$ cat src/rtl/urna_eletronica.sv
// ---------------------------------------------------------------------------
// urna_eletronica -- ballot-box controller for a five-way tally.
//
// A voter enters a four-digit BCD candidate code one digit per `valid`
// strobe. A further strobe either confirms the vote (confirma=1) or cancels
// it (confirma=0). A confirmed vote produces a one-clock pulse on exactly one
// candidate output. The candidate outputs drive external rising-edge BCD
// counters, so they come straight from flops and cannot glitch.
//
// Handshake: `valid` is an edge-triggered strobe, not a valid/ready pair.
// Each low-to-high transition of `valid` that is sampled on a rising clock
// edge counts as exactly one entry. How long `valid` stays high does not
// matter. There is no ready/back-pressure signal: an entry that arrives
// while the machine cannot use it is simply dropped. Such entries are a
// non-BCD digit, any strobe in VOTE, and any strobe in DONE.
//
// Ports
//   clock            system clock, all state changes on its rising edge
//   reset            synchronous, active-high; clears FSM, digits, outputs
//   digit[3:0]       BCD digit presented together with `valid`
//   valid            entry strobe (acts on its rising edge)
//   confirma         level, sampled on a `valid` edge while in CONF
//   finish           level, closes the election
//   estado[2:0]      current state code (debug / observation)
//   next_estado[2:0] combinational next state, reset included
//   digito1..4[3:0]  digits entered (digito1 is the most significant)
//   votoValido[1:0]  00 none/in progress, 01 candidate, 10 null, 11 closed
//   candidato*       one-clock vote pulses, high only during VOTE
// ---------------------------------------------------------------------------
module urna_eletronica #(
  parameter logic [15:0] COD_ARTHUR  = 16'h3503,
  parameter logic [15:0] COD_LEANDRO = 16'h3489,
  parameter logic [15:0] COD_MATEUS  = 16'h3513,
  parameter logic [15:0] COD_PABLO   = 16'h3527
) (
  input  logic       clock,
  input  logic       reset,
  input  logic [3:0] digit,
  input  logic       valid,
  input  logic       confirma,
  input  logic       finish,
  output logic [2:0] estado,
  output logic [2:0] next_estado,
  output logic [3:0] digito1,
  output logic [3:0] digito2,
  output logic [3:0] digito3,
  output logic [3:0] digito4,
  output logic [1:0] votoValido,
  output logic       candidatoArthur,
  output logic       candidatoLeandro,
  output logic       candidatoMateus,
  output logic       candidatoPablo,
  output logic       candidatoNulo
);

  typedef enum logic [2:0] {
    S_D1   = 3'd0,
    S_D2   = 3'd1,
    S_D3   = 3'd2,
    S_D4   = 3'd3,
    S_CONF = 3'd4,
    S_VOTE = 3'd5,
    S_DONE = 3'd6
  } state_t;

  localparam logic [1:0] VOTO_NONE   = 2'b00;
  localparam logic [1:0] VOTO_CAND   = 2'b01;
  localparam logic [1:0] VOTO_NULO   = 2'b10;
  localparam logic [1:0] VOTO_CLOSED = 2'b11;

  state_t state_q;
  state_t state_d;

  logic valid_q;
  logic vedge;
  logic digit_ok;

  // Registered every cycle, including during reset. A `valid` held high
  // across reset release therefore produces no edge.
  always_ff @(posedge clock) begin
    valid_q <= valid;
  end

  assign vedge    = valid & ~valid_q;
  assign digit_ok = (digit <= 4'd9);

  // Code that will be complete once the fourth digit is latched. It is used
  // to grade the vote on the D4 -> CONF transition.
  logic [15:0] code_entering;
  logic [15:0] code_held;
  logic        entering_is_cand;

  assign code_entering = {digito1, digito2, digito3, digit};
  assign code_held     = {digito1, digito2, digito3, digito4};

  assign entering_is_cand = (code_entering == COD_ARTHUR)  ||
                            (code_entering == COD_LEANDRO) ||
                            (code_entering == COD_MATEUS)  ||
                            (code_entering == COD_PABLO);

  // ---------------- next-state logic ----------------
  always_comb begin
    state_d = state_q;
    if (reset) begin
      state_d = S_D1;
    end else begin
      case (state_q)
        S_D1, S_D2, S_D3, S_D4: begin
          if (finish) begin
            state_d = S_DONE;
          end else if (vedge && digit_ok) begin
            case (state_q)
              S_D1:    state_d = S_D2;
              S_D2:    state_d = S_D3;
              S_D3:    state_d = S_D4;
              default: state_d = S_CONF;
            endcase
          end
        end
        S_CONF: begin
          if (finish) begin
            state_d = S_DONE;
          end else if (vedge) begin
            state_d = confirma ? S_VOTE : S_D1;
          end
        end
        // The pulse has been emitted during this cycle. A finish seen here
        // closes the election on the following edge instead of cutting it.
        S_VOTE:  state_d = finish ? S_DONE : S_D1;
        S_DONE:  state_d = S_DONE;
        default: state_d = S_D1;   // unused code 7
      endcase
    end
  end

  assign estado      = state_q;
  assign next_estado = state_d;

  // Transition qualifiers, derived from the next-state decision so that
  // datapath and FSM can never disagree.
  logic take_digit;
  logic enter_conf;
  logic cancel_vote;
  logic enter_vote;
  logic enter_done;

  assign take_digit  = (state_q <= S_D4) && (state_d != state_q) && (state_d != S_DONE);
  assign enter_conf  = (state_q == S_D4)   && (state_d == S_CONF);
  assign cancel_vote = (state_q == S_CONF) && (state_d == S_D1);
  assign enter_vote  = (state_q == S_CONF) && (state_d == S_VOTE);
  assign enter_done  = (state_q != S_DONE) && (state_d == S_DONE);

  // ---------------- state, digits, grading, pulses ----------------
  always_ff @(posedge clock) begin
    if (reset) begin
      state_q          <= S_D1;
      digito1          <= 4'd0;
      digito2          <= 4'd0;
      digito3          <= 4'd0;
      digito4          <= 4'd0;
      votoValido       <= VOTO_NONE;
      candidatoArthur  <= 1'b0;
      candidatoLeandro <= 1'b0;
      candidatoMateus  <= 1'b0;
      candidatoPablo   <= 1'b0;
      candidatoNulo    <= 1'b0;
    end else begin
      state_q <= state_d;

      // Pulses last one cycle: cleared by default, set only on CONF -> VOTE.
      candidatoArthur  <= 1'b0;
      candidatoLeandro <= 1'b0;
      candidatoMateus  <= 1'b0;
      candidatoPablo   <= 1'b0;
      candidatoNulo    <= 1'b0;

      if (take_digit) begin
        case (state_q)
          S_D1: begin
            digito1    <= digit;
            votoValido <= VOTO_NONE;  // previous vote's grade is dropped
          end
          S_D2:    digito2 <= digit;
          S_D3:    digito3 <= digit;
          default: digito4 <= digit;
        endcase
      end

      if (enter_conf) begin
        votoValido <= entering_is_cand ? VOTO_CAND : VOTO_NULO;
      end

      if (cancel_vote) begin
        digito1    <= 4'd0;
        digito2    <= 4'd0;
        digito3    <= 4'd0;
        digito4    <= 4'd0;
        votoValido <= VOTO_NONE;
      end

      if (enter_vote) begin
        if (code_held == COD_ARTHUR)       candidatoArthur  <= 1'b1;
        else if (code_held == COD_LEANDRO) candidatoLeandro <= 1'b1;
        else if (code_held == COD_MATEUS)  candidatoMateus  <= 1'b1;
        else if (code_held == COD_PABLO)   candidatoPablo   <= 1'b1;
        else                               candidatoNulo    <= 1'b1;
      end

      if (enter_done) begin
        votoValido <= VOTO_CLOSED;
      end
    end
  end

endmodule

$ cat config.mk
export PLATFORM = asap7
export DESIGN_NAME = urna_eletronica
export DESIGN_NICKNAME = d
export VERILOG_FILES = /design/src/rtl/urna_eletronica.sv
export SDC_FILE = /design/constraint.sdc
export NUM_CORES = 1
export LEC_CHECK = 0
export ABC_AREA = 1
export BUFFER_PORTS_ARGS = -buffer_cell BUFx4_ASAP7_75t_R
export CORE_ASPECT_RATIO = 1.2
export CORE_MARGIN = 1.5
export CORE_UTILIZATION = 56
export CORNER = TC
export CTS_CLUSTER_DIAMETER = 10
export CTS_CLUSTER_SIZE = 30
export DETAILED_ROUTE_END_ITERATION = 16
export GPL_TIMING_DRIVEN = 0
export PLACE_DENSITY = 0.91
export SKIP_LAST_GASP = 1
export SYNTH_ARGS = -nofsm -noshare
export SYNTH_HDL_FRONTEND = slang
export SYNTH_SLANG_ARGS = --single-unit
$ cat constraint.sdc
# times in ps, capacitances in fF
create_clock -name clock -period 390 [get_ports clock]
set_input_delay 39 -clock clock [delete_from_list [all_inputs] [get_ports clock]]
set_output_delay 39 -clock clock [all_outputs]
set_load 2 [all_outputs]
$ cat asap7_excerpts/config.mk
# Some lines of asap7/config.mk
# The design's config.mk overrides what is set with ?=.
export DONT_USE_CELLS          = *x1p*_ASAP7* *xp*_ASAP7*
export DONT_USE_CELLS          += SDF* ICG*
export IO_PLACER_H             ?= M4
export IO_PLACER_V             ?= M5
export PLACE_DENSITY ?= 0.60
export MIN_ROUTING_LAYER       ?= M2
export MIN_CLK_ROUTING_LAYER   ?= M4
export MAX_ROUTING_LAYER       ?= M7
$ cat asap7_excerpts/tech.lef
# Some lines of asap7/lef/asap7_tech_1x_201209.lef
LAYER M2
  TYPE ROUTING ;
  DIRECTION HORIZONTAL ;
  WIDTH 0.018 ;
  PITCH 0.045 0.036 ;
END M2
LAYER M3
  TYPE ROUTING ;
  DIRECTION VERTICAL ;
  PITCH 0.036 ;
  WIDTH 0.018 ;
END M3
LAYER M4
  TYPE ROUTING ;
  DIRECTION HORIZONTAL ;
  PITCH 0.048 ;
  WIDTH 0.024 ;
END M4
LAYER M5
  TYPE ROUTING ;
  DIRECTION VERTICAL ;
  PITCH 0.048 ;
  WIDTH 0.024 ;
END M5
LAYER M6
  TYPE ROUTING ;
  DIRECTION HORIZONTAL ;
  PITCH 0.064 ;
  WIDTH 0.032 ;
END M6
LAYER M7
  TYPE ROUTING ;
  DIRECTION VERTICAL ;
  PITCH 0.064 ;
  WIDTH 0.032 ;
  TYPE ROUTING ;
  DIRECTION VERTICAL ;
END M7
# Some lines of asap7/lef/asap7sc7p5t_28_R_1x_220121a.lef
SITE asap7sc7p5t
  CLASS CORE ;
  SIZE 0.054 BY 0.270 ;
END asap7sc7p5t
$ cat asap7_excerpts/setRC.tcl
# Some lines of asap7/setRC.tcl
# kohm/um and fF/um, for estimates until the routed wires are extracted.
set_layer_rc -layer M2 -resistance 4.62311E-02 -capacitance 1.84542E-01
set_layer_rc -layer M3 -resistance 3.63251E-02 -capacitance 1.53955E-01
set_layer_rc -layer M4 -resistance 2.03083E-02 -capacitance 1.89434E-01
set_layer_rc -layer M5 -resistance 1.93005E-02 -capacitance 1.71593E-01
set_layer_rc -layer M6 -resistance 1.18619E-02 -capacitance 1.76146E-01
set_layer_rc -layer M7 -resistance 1.25311E-02 -capacitance 1.47030E-01
set_wire_rc -signal -resistance 3.23151E-02 -capacitance 1.73323E-01
set_wire_rc -clock -resistance 5.13971E-02 -capacitance 1.44549E-01
$ cat asap7_excerpts/cells.lib
/* Parts of the Liberty data used for synthesis and timing (excerpt, values as in the source). It
   holds, for a selection of cell families, the type with the most instances after synthesis of run
   1. It also covers part of the worst setup path after layout of run 1. Delay tables are given for
   some arcs of that path, cut to the rows and columns near its slews and loads. Of an arc's
   conditions, only those that set its delay on the path are kept. Units and nominal conditions, the
   same in each file, are given once. Everything else is left out. */
/* asap7/lib/NLDM/asap7sc7p5t_AO_RVT_TT_nldm_211120.lib.gz */
library (asap7sc7p5t_AO_RVT_TT_nldm_211120) {
  delay_model : table_lookup;
  capacitive_load_unit (1,ff);
  leakage_power_unit : "1pW";
  time_unit : "1ps";
  voltage_unit : "1V";
  nom_temperature : 25;
  nom_voltage : 0.7;
  operating_conditions (PVT_0P7V_25C) {
    process : 1;
    temperature : 25;
    voltage : 0.7;
  }
  lu_table_template (delay_template_7x7_x1) {
    variable_1 : input_net_transition;
    variable_2 : total_output_net_capacitance;
  }
  cell (AOI21x1_ASAP7_75t_R) {
    area : 0.11664;
    leakage_power () {
      value : 126.959;
    }
    pin (Y) {
      direction : output;
      function : "(!A1 * !B) + (!A2 * !B)";
      timing () {
        related_pin : "A1";
        timing_sense : negative_unate;
        timing_type : combinational;
        cell_rise (delay_template_7x7_x1) {
          index_1 ("10, 20, 40");
          index_2 ("2.88, 5.76, 11.52, 23.04");
          values ( \
            "19.7324, 31.0021, 53.3398, 97.9314", \
            "22.2574, 33.635, 56.0495, 100.545", \
            "27.066, 38.7575, 61.2457, 105.968" \
          );
        }
      }
    }
    pin (A1) {
      direction : input;
      capacitance : 1.11252;
      rise_capacitance : 1.09883;
      fall_capacitance : 1.11252;
    }
    pin (A2) {
      direction : input;
      capacitance : 0.963289;
      rise_capacitance : 0.963289;
      fall_capacitance : 0.962465;
    }
    pin (B) {
      direction : input;
      capacitance : 1.13437;
      rise_capacitance : 1.13437;
      fall_capacitance : 1.1324;
    }
  }
}
/* asap7/lib/NLDM/asap7sc7p5t_INVBUF_RVT_TT_nldm_220122.lib.gz */
library (asap7sc7p5t_INVBUF_RVT_TT_nldm_211120) {
  lu_table_template (delay_template_7x7_x1) {
    variable_1 : input_net_transition;
    variable_2 : total_output_net_capacitance;
  }
  cell (INVx1_ASAP7_75t_R) {
    area : 0.04374;
    leakage_power () {
      value : 51.1588;
    }
    pin (Y) {
      direction : output;
      function : "!A";
    }
    pin (A) {
      direction : input;
      capacitance : 0.619928;
      rise_capacitance : 0.619928;
      fall_capacitance : 0.619647;
    }
  }
  cell (INVx2_ASAP7_75t_R) {
    area : 0.05832;
    pin (Y) {
      direction : output;
      function : "!A";
      timing () {
        related_pin : "A";
        timing_sense : negative_unate;
        timing_type : combinational;
        cell_fall (delay_template_7x7_x1) {
          index_1 ("20, 40");
          index_2 ("1.44, 2.88");
          values ( \
            "9.59509, 12.9774", \
            "12.5998, 17.2747" \
          );
        }
      }
    }
    pin (A) {
      direction : input;
      capacitance : 1.19281;
      rise_capacitance : 1.19281;
      fall_capacitance : 1.19161;
    }
  }
}
/* asap7/lib/NLDM/asap7sc7p5t_OA_RVT_TT_nldm_211120.lib.gz */
library (asap7sc7p5t_OA_RVT_TT_nldm_211120) {
  lu_table_template (delay_template_7x7_x1) {
    variable_1 : input_net_transition;
    variable_2 : total_output_net_capacitance;
  }
  cell (OAI21x1_ASAP7_75t_R) {
    area : 0.11664;
    pin (Y) {
      direction : output;
      function : "(!A1 * !A2) + (!B)";
      timing () {
        related_pin : "A2";
        timing_sense : negative_unate;
        timing_type : combinational;
        cell_rise (delay_template_7x7_x1) {
          index_1 ("10, 20");
          index_2 ("2.88, 5.76, 11.52");
          values ( \
            "20.1832, 31.3675, 53.6559", \
            "22.8561, 34.0502, 56.3046" \
          );
        }
      }
    }
    pin (A1) {
      direction : input;
      capacitance : 1.1124;
      rise_capacitance : 1.1124;
      fall_capacitance : 1.09705;
    }
    pin (A2) {
      direction : input;
      capacitance : 0.952497;
      rise_capacitance : 0.952497;
      fall_capacitance : 0.952422;
    }
    pin (B) {
      direction : input;
      capacitance : 1.25069;
      rise_capacitance : 1.24855;
      fall_capacitance : 1.25069;
    }
  }
}
/* asap7/lib/NLDM/asap7sc7p5t_SEQ_RVT_TT_nldm_220123.lib */
library (asap7sc7p5t_SEQ_RVT_TT_nldm_220123) {
  lu_table_template (delay_template_7x7) {
    variable_1 : input_net_transition;
    variable_2 : total_output_net_capacitance;
  }
  cell (DFFHQNx1_ASAP7_75t_R) {
    area : 0.2916;
    leakage_power () {
      value : 229.737;
    }
    pin (QN) {
      direction : output;
      function : "IQN";
      timing () {
        related_pin : "CLK";
        timing_sense : non_unate;
        timing_type : rising_edge;
        cell_fall (delay_template_7x7) {
          index_1 ("20, 40, 80");
          index_2 ("2.88, 5.76");
          values ( \
            "63.9543, 76.3841", \
            "69.5821, 82.014", \
            "77.3232, 89.7627" \
          );
        }
      }
    }
    pin (CLK) {
      direction : input;
      capacitance : 0.474736;
      rise_capacitance : 0.474467;
      fall_capacitance : 0.474736;
    }
    pin (D) {
      direction : input;
      capacitance : 0.558822;
      rise_capacitance : 0.558822;
      fall_capacitance : 0.555706;
    }
    ff (IQN,IQNN) {
      clocked_on : "CLK";
      next_state : "!D";
    }
  }
}
/* asap7/lib/NLDM/asap7sc7p5t_SIMPLE_RVT_TT_nldm_211120.lib.gz */
library (asap7sc7p5t_SIMPLE_RVT_TT_nldm_211120) {
  lu_table_template (delay_template_7x7_x1) {
    variable_1 : input_net_transition;
    variable_2 : total_output_net_capacitance;
  }
  cell (NAND2x1_ASAP7_75t_R) {
    area : 0.08748;
    leakage_power () {
      value : 91.2355;
    }
    pin (Y) {
      direction : output;
      function : "(!A) + (!B)";
    }
    pin (A) {
      direction : input;
      capacitance : 0.990183;
      rise_capacitance : 0.990183;
      fall_capacitance : 0.953971;
    }
    pin (B) {
      direction : input;
      capacitance : 0.990331;
      rise_capacitance : 0.988843;
      fall_capacitance : 0.990331;
    }
  }
  cell (NAND2x2_ASAP7_75t_R) {
    area : 0.1458;
    pin (Y) {
      direction : output;
      function : "(!A) + (!B)";
      timing () {
        related_pin : "A";
        timing_sense : negative_unate;
        timing_type : combinational;
        cell_rise (delay_template_7x7_x1) {
          index_1 ("10, 20, 40, 80, 160");
          index_2 ("2.88, 5.76, 11.52");
          values ( \
            "14.9962, 20.89, 32.3737", \
            "18.69, 24.5359, 36.0475", \
            "25.2834, 32.0861, 43.7188", \
            "34.6813, 43.8463, 58.3173", \
            "47.9293, 60.3941, 80.5302" \
          );
        }
      }
    }
    pin (A) {
      direction : input;
      capacitance : 1.92205;
      rise_capacitance : 1.92205;
      fall_capacitance : 1.84754;
    }
    pin (B) {
      direction : input;
      capacitance : 2.03952;
      rise_capacitance : 2.03814;
      fall_capacitance : 2.03952;
    }
  }
  cell (NOR2x1_ASAP7_75t_R) {
    area : 0.08748;
    leakage_power () {
      value : 82.0628;
    }
    pin (Y) {
      direction : output;
      function : "(!A * !B)";
    }
    pin (A) {
      direction : input;
      capacitance : 1.00136;
      rise_capacitance : 0.963743;
      fall_capacitance : 1.00136;
    }
    pin (B) {
      direction : input;
      capacitance : 1.01718;
      rise_capacitance : 1.01718;
      fall_capacitance : 1.01471;
    }
  }
  cell (NOR2x2_ASAP7_75t_R) {
    area : 0.1458;
    pin (Y) {
      direction : output;
      function : "(!A * !B)";
      timing () {
        related_pin : "B";
        timing_sense : negative_unate;
        timing_type : combinational;
        cell_rise (delay_template_7x7_x1) {
          index_1 ("10, 20, 40");
          index_2 ("1.44, 2.88, 5.76");
          values ( \
            "9.89096, 12.8734, 18.6496", \
            "12.4282, 16.01, 21.7877", \
            "15.8227, 20.4957, 27.949" \
          );
        }
      }
    }
    pin (A) {
      direction : input;
      capacitance : 1.93079;
      rise_capacitance : 1.86264;
      fall_capacitance : 1.93079;
    }
    pin (B) {
      direction : input;
      capacitance : 2.05083;
      rise_capacitance : 2.05083;
      fall_capacitance : 2.04352;
    }
  }
  cell (XOR2x2_ASAP7_75t_R) {
    area : 0.16038;
    pin (Y) {
      direction : output;
      function : "(A * !B) + (!A * B)";
      timing () {
        related_pin : "A";
        timing_sense : negative_unate;
        timing_type : combinational;
        when : "B";
        cell_fall (delay_template_7x7_x1) {
          index_1 ("40, 80");
          index_2 ("1.44, 2.88, 5.76");
          values ( \
            "34.4458, 37.431, 42.6306", \
            "39.7311, 42.7322, 47.9061" \
          );
        }
      }
    }
    pin (A) {
      direction : input;
      capacitance : 0.920837;
      rise_capacitance : 0.839147;
      fall_capacitance : 0.920837;
    }
    pin (B) {
      direction : input;
      capacitance : 0.972031;
      rise_capacitance : 0.972031;
      fall_capacitance : 0.964337;
    }
  }
}
### Use of the excerpt's cells after synthesis of run 1

Instances and area:

| cell type | number | area of all instances (µm²) |
|---|---|---|
| INVx1 | 42 | 1.837 |
| DFFHQNx1 | 27 | 7.873 |
| NOR2x1 | 23 | 2.012 |
| AOI21x1 | 19 | 2.216 |
| NAND2x1 | 18 | 1.575 |
| NOR2x2 | 15 | 2.187 |
| NAND2x2 | 7 | 1.021 |
| OAI21x1 | 7 | 0.816 |
| INVx2 | 4 | 0.233 |
| XOR2x2 | 1 | 0.160 |
| other types (18) | 55 | 6.109 |
| total | 218 | 26.040 |

### Worst setup path after layout of run 1, arc by arc

Extracted parasitics: loads include the wires, and delays are computed at the effective capacitance, not at the whole load.

| start of the path | value |
|---|---|
| path type | flip-flop to flip-flop |
| clock arrival at the launching flip-flop | 51.8 ps |

Arcs:

| cell type | timing arc | edges | wire delay to the input (ps) | input slew (ps) | load capacitance (fF) | cell delay (ps) | output arrival (ps) |
|---|---|---|---|---|---|---|---|
| DFFHQNx1 | CLK to QN | rise to fall | 0.0 | 46.9 | 4.50 | 77.7 | 129.5 |
| NAND2x2 | A to Y | fall to rise | 0.4 | 47.6 | 3.00 | 27.3 | 157.2 |
| INVx2 | A to Y | rise to fall | 0.1 | 28.2 | 1.95 | 12.1 | 169.5 |
| NAND2x2 | A to Y | fall to rise | 0.2 | 13.6 | 5.15 | 20.8 | 190.5 |
| INVx3 | A to Y | rise to fall | 0.4 | 30.0 | 3.24 | 13.3 | 204.1 |
| NAND2x1 | B to Y | fall to rise | 0.1 | 14.7 | 1.17 | 13.6 | 217.8 |
| AOI21x1 | A1 to Y | rise to fall | 0.1 | 17.3 | 1.06 | 12.7 | 230.6 |
| OAI21x1 | A2 to Y | fall to rise | 0.1 | 14.0 | 5.20 | 30.1 | 260.8 |
| XOR2x2 | A to Y | rise to fall | 0.2 | 53.2 | 1.20 | 35.7 | 296.7 |
| AOI21x1 | A1 to Y | fall to rise | 0.1 | 11.3 | 7.38 | 37.2 | 334.0 |
| NAND2x2 | B to Y | rise to fall | 0.8 | 72.4 | 6.86 | 31.0 | 365.8 |
| AO21x2 | A1 to Y | fall to fall | 0.7 | 39.6 | 2.20 | 36.8 | 403.3 |
| NOR2x2 | B to Y | fall to rise | 0.2 | 14.6 | 0.64 | 9.3 | 412.8 |

| end of the path | value |
|---|---|
| arrival | 412.8 ps |
| data required time | 430.3 ps |
| path slack | 17.5 ps |

==> results of run 1 <==
sequential cells by signal, indices dropped and copies added, names as in the netlist:
register,cells
digito2,4
candidatoNulo,1
candidatoMateus,1
estado,3
digito1,4
candidatoLeandro,1
digito4,4
votoValido,2
digito3,4
valid_q,1
candidatoArthur,1
candidatoPablo,1
cells by family (layout without fill, tap and decap cells):
logic type,Yosys count,after routing
AOI/OAI and AO/OA,49,49
xor gates and xnor gates,1,1
buffers and inverters,57,97
DFF,27,27
and+or+nand+nor,84,84
placed cells by master, fill, tap and decap left out, drive strengths merged, types with 2 or more instances in the layout:
cell    count
AND2        4
DFFHQN     27
NAND3       3
OR3         7
OA21        8
AOI21      19
NAND2      25
AO21       15
INV        50
NOR2       38
OR4         3
AND4        2
OAI21       7
BUF        47
worst max-delay path: cells and delay by family (launching register included):
family,cells,cell delay (ps)
buffers and inverters,2,25
xor gates and xnor gates,1,36
and+or+nand+nor,5,102
AOI/OAI and AO/OA,4,117
DFF,1,78
power breakdown:
part           switching [W]   total, W  internal (W)
Combinational      0.0000423  0.0000721     0.0000299
Sequential        0.00000409  0.0000933     0.0000892
Clock              0.0000245  0.0000350     0.0000105
synth_stat cells:
cell type,count
NAND3x2,2
AOI21x1,19
OR4x1,3
AND5x1,1
NAND2x2,7
INVx1,42
BUFx2,1
NAND2x1,18
INVx4,2
AND2x2,4
BUFx12f,1
OA21x2,8
OR3x1,7
DFFHQNx1,27
NOR2x2,15
INVx2,4
AO21x2,12
NAND3x1,1
BUFx4f,2
INVx3,1
BUFx6f,3
OAI21x1,7
AND4x1,2
OR5x1,1
INVx5,1
NOR2x1,23
XOR2x2,1
AO21x1,3
through the flow:
| stage | worst slack, ps | utilization (%) | hold slack [ps] | total power, W |
|---|---|---|---|---|
| 3_5_place_dp | 7.14 | 68.4 | 57.2 | 0.000169 |
| 3_3_place_gp | 9.84 | 68.4 | 56.8 | 0.000168 |
| 2_1_floorplan | 23.8 | - | 28.4 | 0.000153 |
| 5_1_grt | 0.586 | 69.6 | 6.13 | 0.000207 |
| 4_1_cts | 4.50 | 69.4 | 6.51 | 0.000201 |
| 6_report | 17.5 | 69.6 | 6.30 | 0.000200 |
metal layers:
metal | up-vias | GRT usage, % | routed length [µm]
M1 | 749 | - | -
M2 | 902 | 11.7 | 156
M3 | 65 | 13.5 | 238
M4 | 17 | 2.03 | 31
M5 | 0 | 1.43 | 10
M6 | 0 | 0 | 0
M7 | - | 0 | 0
worst max-delay path by stage:
stage	from	end	slack [ps]	depth (start not counted)
2_1_floorplan	estado[1]	digito1[0]	24	12
3_3_place_gp	estado[1]	digito1[2]	10	12
3_5_place_dp	estado[1]	digito1[2]	7	12
4_1_cts	estado[1]	digito3[0]	4	12
5_1_grt	valid_q	digito3[0]	0.6	12
6_report	valid_q	digito3[0]	17	12
cell type report:
type                       count  area, µm²  area share [%]
clock buffer                   4      0.292           0.925
multi-input combinational    134       14.7            46.8
timing repair buffer          36       3.60            11.4
sequential                    27       7.89            25.0
inverter                      50       2.42            7.68
tap                           54       1.57            5.00
buffer                         7       1.01            3.19
repair_timing:
| action | in CTS | in global routing |
|---|---|---|
| endpoints found under the hold margin | 5 | 0 |
| hold buffers | 2 | 0 |
| gates resized for setup | 0 | 1 |
| setup endpoints to repair | 0 | 12 |
| setup buffers | 0 | 1 |
==> run summary, run 1 <==
Synth top area cells: DFFHQNx1 (30%), AOI21x1 (8.5%), NOR2x2 (8.4%)
R2R depth: 12
Die area: 96.6 µm²
Hold Startpoint: digit[1]
Worst VDD drop: 0.00162 V
Sink Count: 27
Share of layout cells above drive strength 1: 40.7%
Placeable Area: 45.3 µm²
Hold depth: 3
Worst EP required: 430 ps
Max_cap viols: 0
CTS H-tree lvls: 1
Final setup fails: 0
Design Area, Final: 31.5 µm²
Max-slew violations: 0
Worst R2R Start: valid_q
Adder-cell area share of the yosys netlist: 0%
Critical path class: reg2reg
Largest family of logic cells by synthesized area: simple AND/OR/NAND/NOR gates
Worst setup EP type: register
DRC viols: 0
Max Root-Sink Buffers: 2
Final worst path period need: 373 ps
GRT Total Usage: 5.97%
Dpl hpwl: 378 µm
Dpl cells: 305
Status: complete, no violations
Nets: 268
Crit-path cells: NAND2x2, INVx2, NAND2x2, INVx3, NAND2x1, AOI21x1, OAI21x1, XOR2x2, AOI21x1, NAND2x2, AO21x2, NOR2x2
Final Hold Vio Count: 0
DR vias: 1733
TritonRoute pass-1 iters: 2
Ys Warns: 1
Worst reg2reg path endpoint: digito3[0]
GPL Wtd Cong: 0.536
RSZ-0062 raised after global routing: false
Initial core utilization: 57.5%
Post-DP Area: 31.0 µm²
Register area share after synthesis: 30.2%
Post-synth cell types: 28
Num CTS Buffers: 3
Xor and xnor fraction of the mapped netlist area: 0.616%
Initial DRC Count: 12
Simple-gate share of the synthesized area: 35.5%
Worst Hold Path EP: digito1[1]
Gate Count Post-Synth: 218
Grt ovf: 0
DRT antenna net count: 0
Syn avg cell area: 0.119 µm²
Final wirelength: 436 µm
Compound-Gate Fraction of Synth Area: 20.5%
Critical path launch point type: register
Largest net degree at the start of global routing: 15
Synth-to-layout area growth: 21.1%
Worst slew pin tran: 72.4 ps
Pleak: 30.6 nW
Row cnt: 27
Critical path's slowest cell: DFFHQNx1
Vias in the first global route: 1755
TritonCTS clock tree: done
Synth Register Bits: 27
PwrDens: 6360 nW/µm²
Layout fillers: 258
Final Non-Filler Cells: 312
IO Port Bufs: 33
Setup tns final: 0 ps
WL/cell: 1.40 µm
Die W: 9.22 µm
Clk pin slew, worst setup/hold paths: 47 ps
Largest stage delay on the critical path: 78 ps
I/O Pins: 38
Hold WC Path Type: in2reg
Die Ht: 10.5 µm
Clock Latency Late Sink: 52 ps
Clk_skew: 5.91 ps
Relative slew margins: 77.4%
Part of the cycle the worst path needs: 95.5%
Root Buffer Master: BUFx2
R2r setup slk: 17 ps
Antenna cells: 0
Global-route wire length before repair: 778 µm
Maximum clock rate: 2680 MHz
Netlist Area Pre-Place: 26.0 µm²
Synth Net Count: 227
Critical Path AT: 413 ps
Cell mode on critical path: NAND2x2
Yosys top cell by area: DFFHQNx1
Share of the synthesized area in the top cell type: 30.2%
Crit-path max FO: 8
Vias/cell: 5.55
Power figures use the tool's default switching activity.
==> inputs of run 2 (changes only) <==
- CORE_UTILIZATION: 56 -> 42
- PLACE_DENSITY: 0.91 -> 0.77
- clock period: 390 -> 301 ps (I/O delays scaled with it)
==> run 2 against run 1 <==
The flow now finishes with violations (negative setup slack). Largest cell class unchanged. Critical path type unchanged. Hold slack worse by 2.6 ps. Routed wire length up 16%. Critical endpoint is now digito2[0]. Power increased by 56%. Register-to-register slack got worse by 65 ps.
==> run summary, run 2 (same netlist as run 1, synthesis figures left out) <==
Status: finished, violations left
Failing checks: negative setup slack
TritonCTS clock tree: done
Final worst path period need: 348 ps
Critical path launch point type: register
Clock Latency Late Sink: 54 ps
Setup tns final: -711 ps
TritonRoute pass-1 iters: 2
Initial DRC Count: 28
Worst slew pin tran: 69.5 ps
GRT Total Usage: 5.43%
CTS H-tree lvls: 1
Grt ovf: 0
DR vias: 1927
DRT M2 WL: 191 µm
Vias/cell: 5.47
DR WL M4: 39 µm
PwrDens: 8780 nW/µm²
Critical path class: reg2reg
Vias in the first global route: 1841
Global-route wire length before repair: 840 µm
GPL Wtd Cong: 0.528
Largest net degree at the start of global routing: 17
Sw frac: 32.4%
Clk pin slew, worst setup/hold paths: 52 ps
Maximum clock rate: 2870 MHz
Hold WC Path Type: in2reg
RSZ-0062 raised after global routing: true
Layout fillers: 300
Area occupied by multi-input gates: 15.0 µm²
IO Port Bufs: 33
Crit-path max FO: 8
Antenna cells: 0
Fin worst setup slack: -47.4 ps
Nets: 300
Commonest non-fill, non-tap cell in the layout: INVx1
Die area: 118 µm²
P_sw: 0.000101 W
Die Ht: 11.6 µm
Final Hold Vio Count: 0
Clk_skew: 5.72 ps
DRT antenna net count: 0
Part of the cycle the worst path needs: 116%
I/O Pins: 38
Top sig layer: M5
Final setup fails: 21
Die W: 10.2 µm
Most frequent cells in the layout: INVx1 (41), BUFx4 (30), DFFHQNx1 (26), BUFx3 (26), NOR2x1 (22)
Relative slew margins: 78.3%
Synth-to-layout area growth: 36.6%
Max_cap viols: 0
Final wirelength: 505 µm
Initial core utilization: 43.6%
WL/cell: 1.43 µm
Worst EP required: 345 ps
Placeable Area: 59.7 µm²
Row cnt: 31
Num CTS Buffers: 3
Pleak: 37.1 nW
Clock power frac: 25.3%
Reg area: 7.89 µm²
Share of layout cells above drive strength 1: 49.3%
Worst VDD drop: 0.00269 V
Max Root-Sink Buffers: 2
Root Buffer Master: BUFx2
Combinational power share: 36.0%
Critical Path AT: 392 ps
Dpl hpwl: 375 µm
DRC viols: 0
DR WL M3: 255 µm
Reg power frac: 38.8%
Sink Count: 27
Max-slew violations: 0
Worst setup EP type: register
Final Power: 0.000312 W
Internal power: 0.000211 W
==> run 2: changes by cell type in the layout (fill, tap and decap cells not counted), sizes merged <==
| cell | delta |
|---|---|
| BUF | +32 |
==> run 2: critical path, stage by stage, from the launching register on <==
cell and delay (ps):
DFFHQNx2 76, BUFx6f 24, NAND2x2 10, NOR2x2 16
OAI21x1 18, NOR2x2 15, INVx2 10, AOI21x1 18
AND2x2 24, NOR2x1 12, AOI21x1 37, NAND2x2 29
AO21x2 36, NOR2x2 9
==> run 2: routing by layer <==
layer	vias to the layer above	track usage (%)
M7	-	0
M4	22	1.89
M5	0	1.85
M3	86	11.0
M1	814	-
M6	0	0
M2	1005	11.6
==> run 2: path summary, 6_finish.rpt <==
check | slack, ps | startpoint | depth (start not counted) | end
max reg2reg | -47 | estado[1] | 13 | digito2[0]
min reg2reg | 65 | votoValido[0] | 3 | votoValido[0]
min | 4 | digit[0] | 3 | digito1[0]
max | -47 | estado[1] | 13 | digito2[0]
==> run 2: timing repair <==
item / in CTS / in global routing
endpoints found under the setup margin: 21 / 21
hold buffers: 6 / 0
setup buffers: 24 / 6
pin swaps: 23 / 13
cloned: 1 / 0
hold endpoints to repair: 14 / 0
gates resized for setup: 14 / 1
==> run 2: final cells by class <==
type | count | share of cell area, %
Buffer | 7 | 2.95
Clock buffer | 4 | 1.85
Inverter | 50 | 7.09
Multi-Input combinational cell | 134 | 42.1
Sequential cell | 27 | 22.2
Tap cell | 62 | 5.08
Timing Repair Buffer | 68 | 18.7
==> run 2: power by group through the flow <==
stage               Combinational, W   Clock, W  Sequential (W)
CTS                         0.000111  0.0000793        0.000121
detailed placement         0.0000945          0        0.000126
floorplan                  0.0000741          0        0.000126
global route                0.000117  0.0000823        0.000122
global placement           0.0000938          0        0.000126
finish                      0.000112  0.0000788        0.000121
==> run 2: through the flow <==
step                cell area (µm²)  hold WS [ps]  worst slack [ps]  util, %  std cells
global placement               31.5          48.0             -61.1     52.8        313
global route                   35.6          1.14             -58.4     59.6        352
detailed placement             31.5          48.2             -63.4     52.8        313
CTS                            35.2          3.26             -49.0     58.9        348
finish                         35.6          3.71             -47.4     59.6        352
floorplan                      26.3          19.5             -45.7        -        218
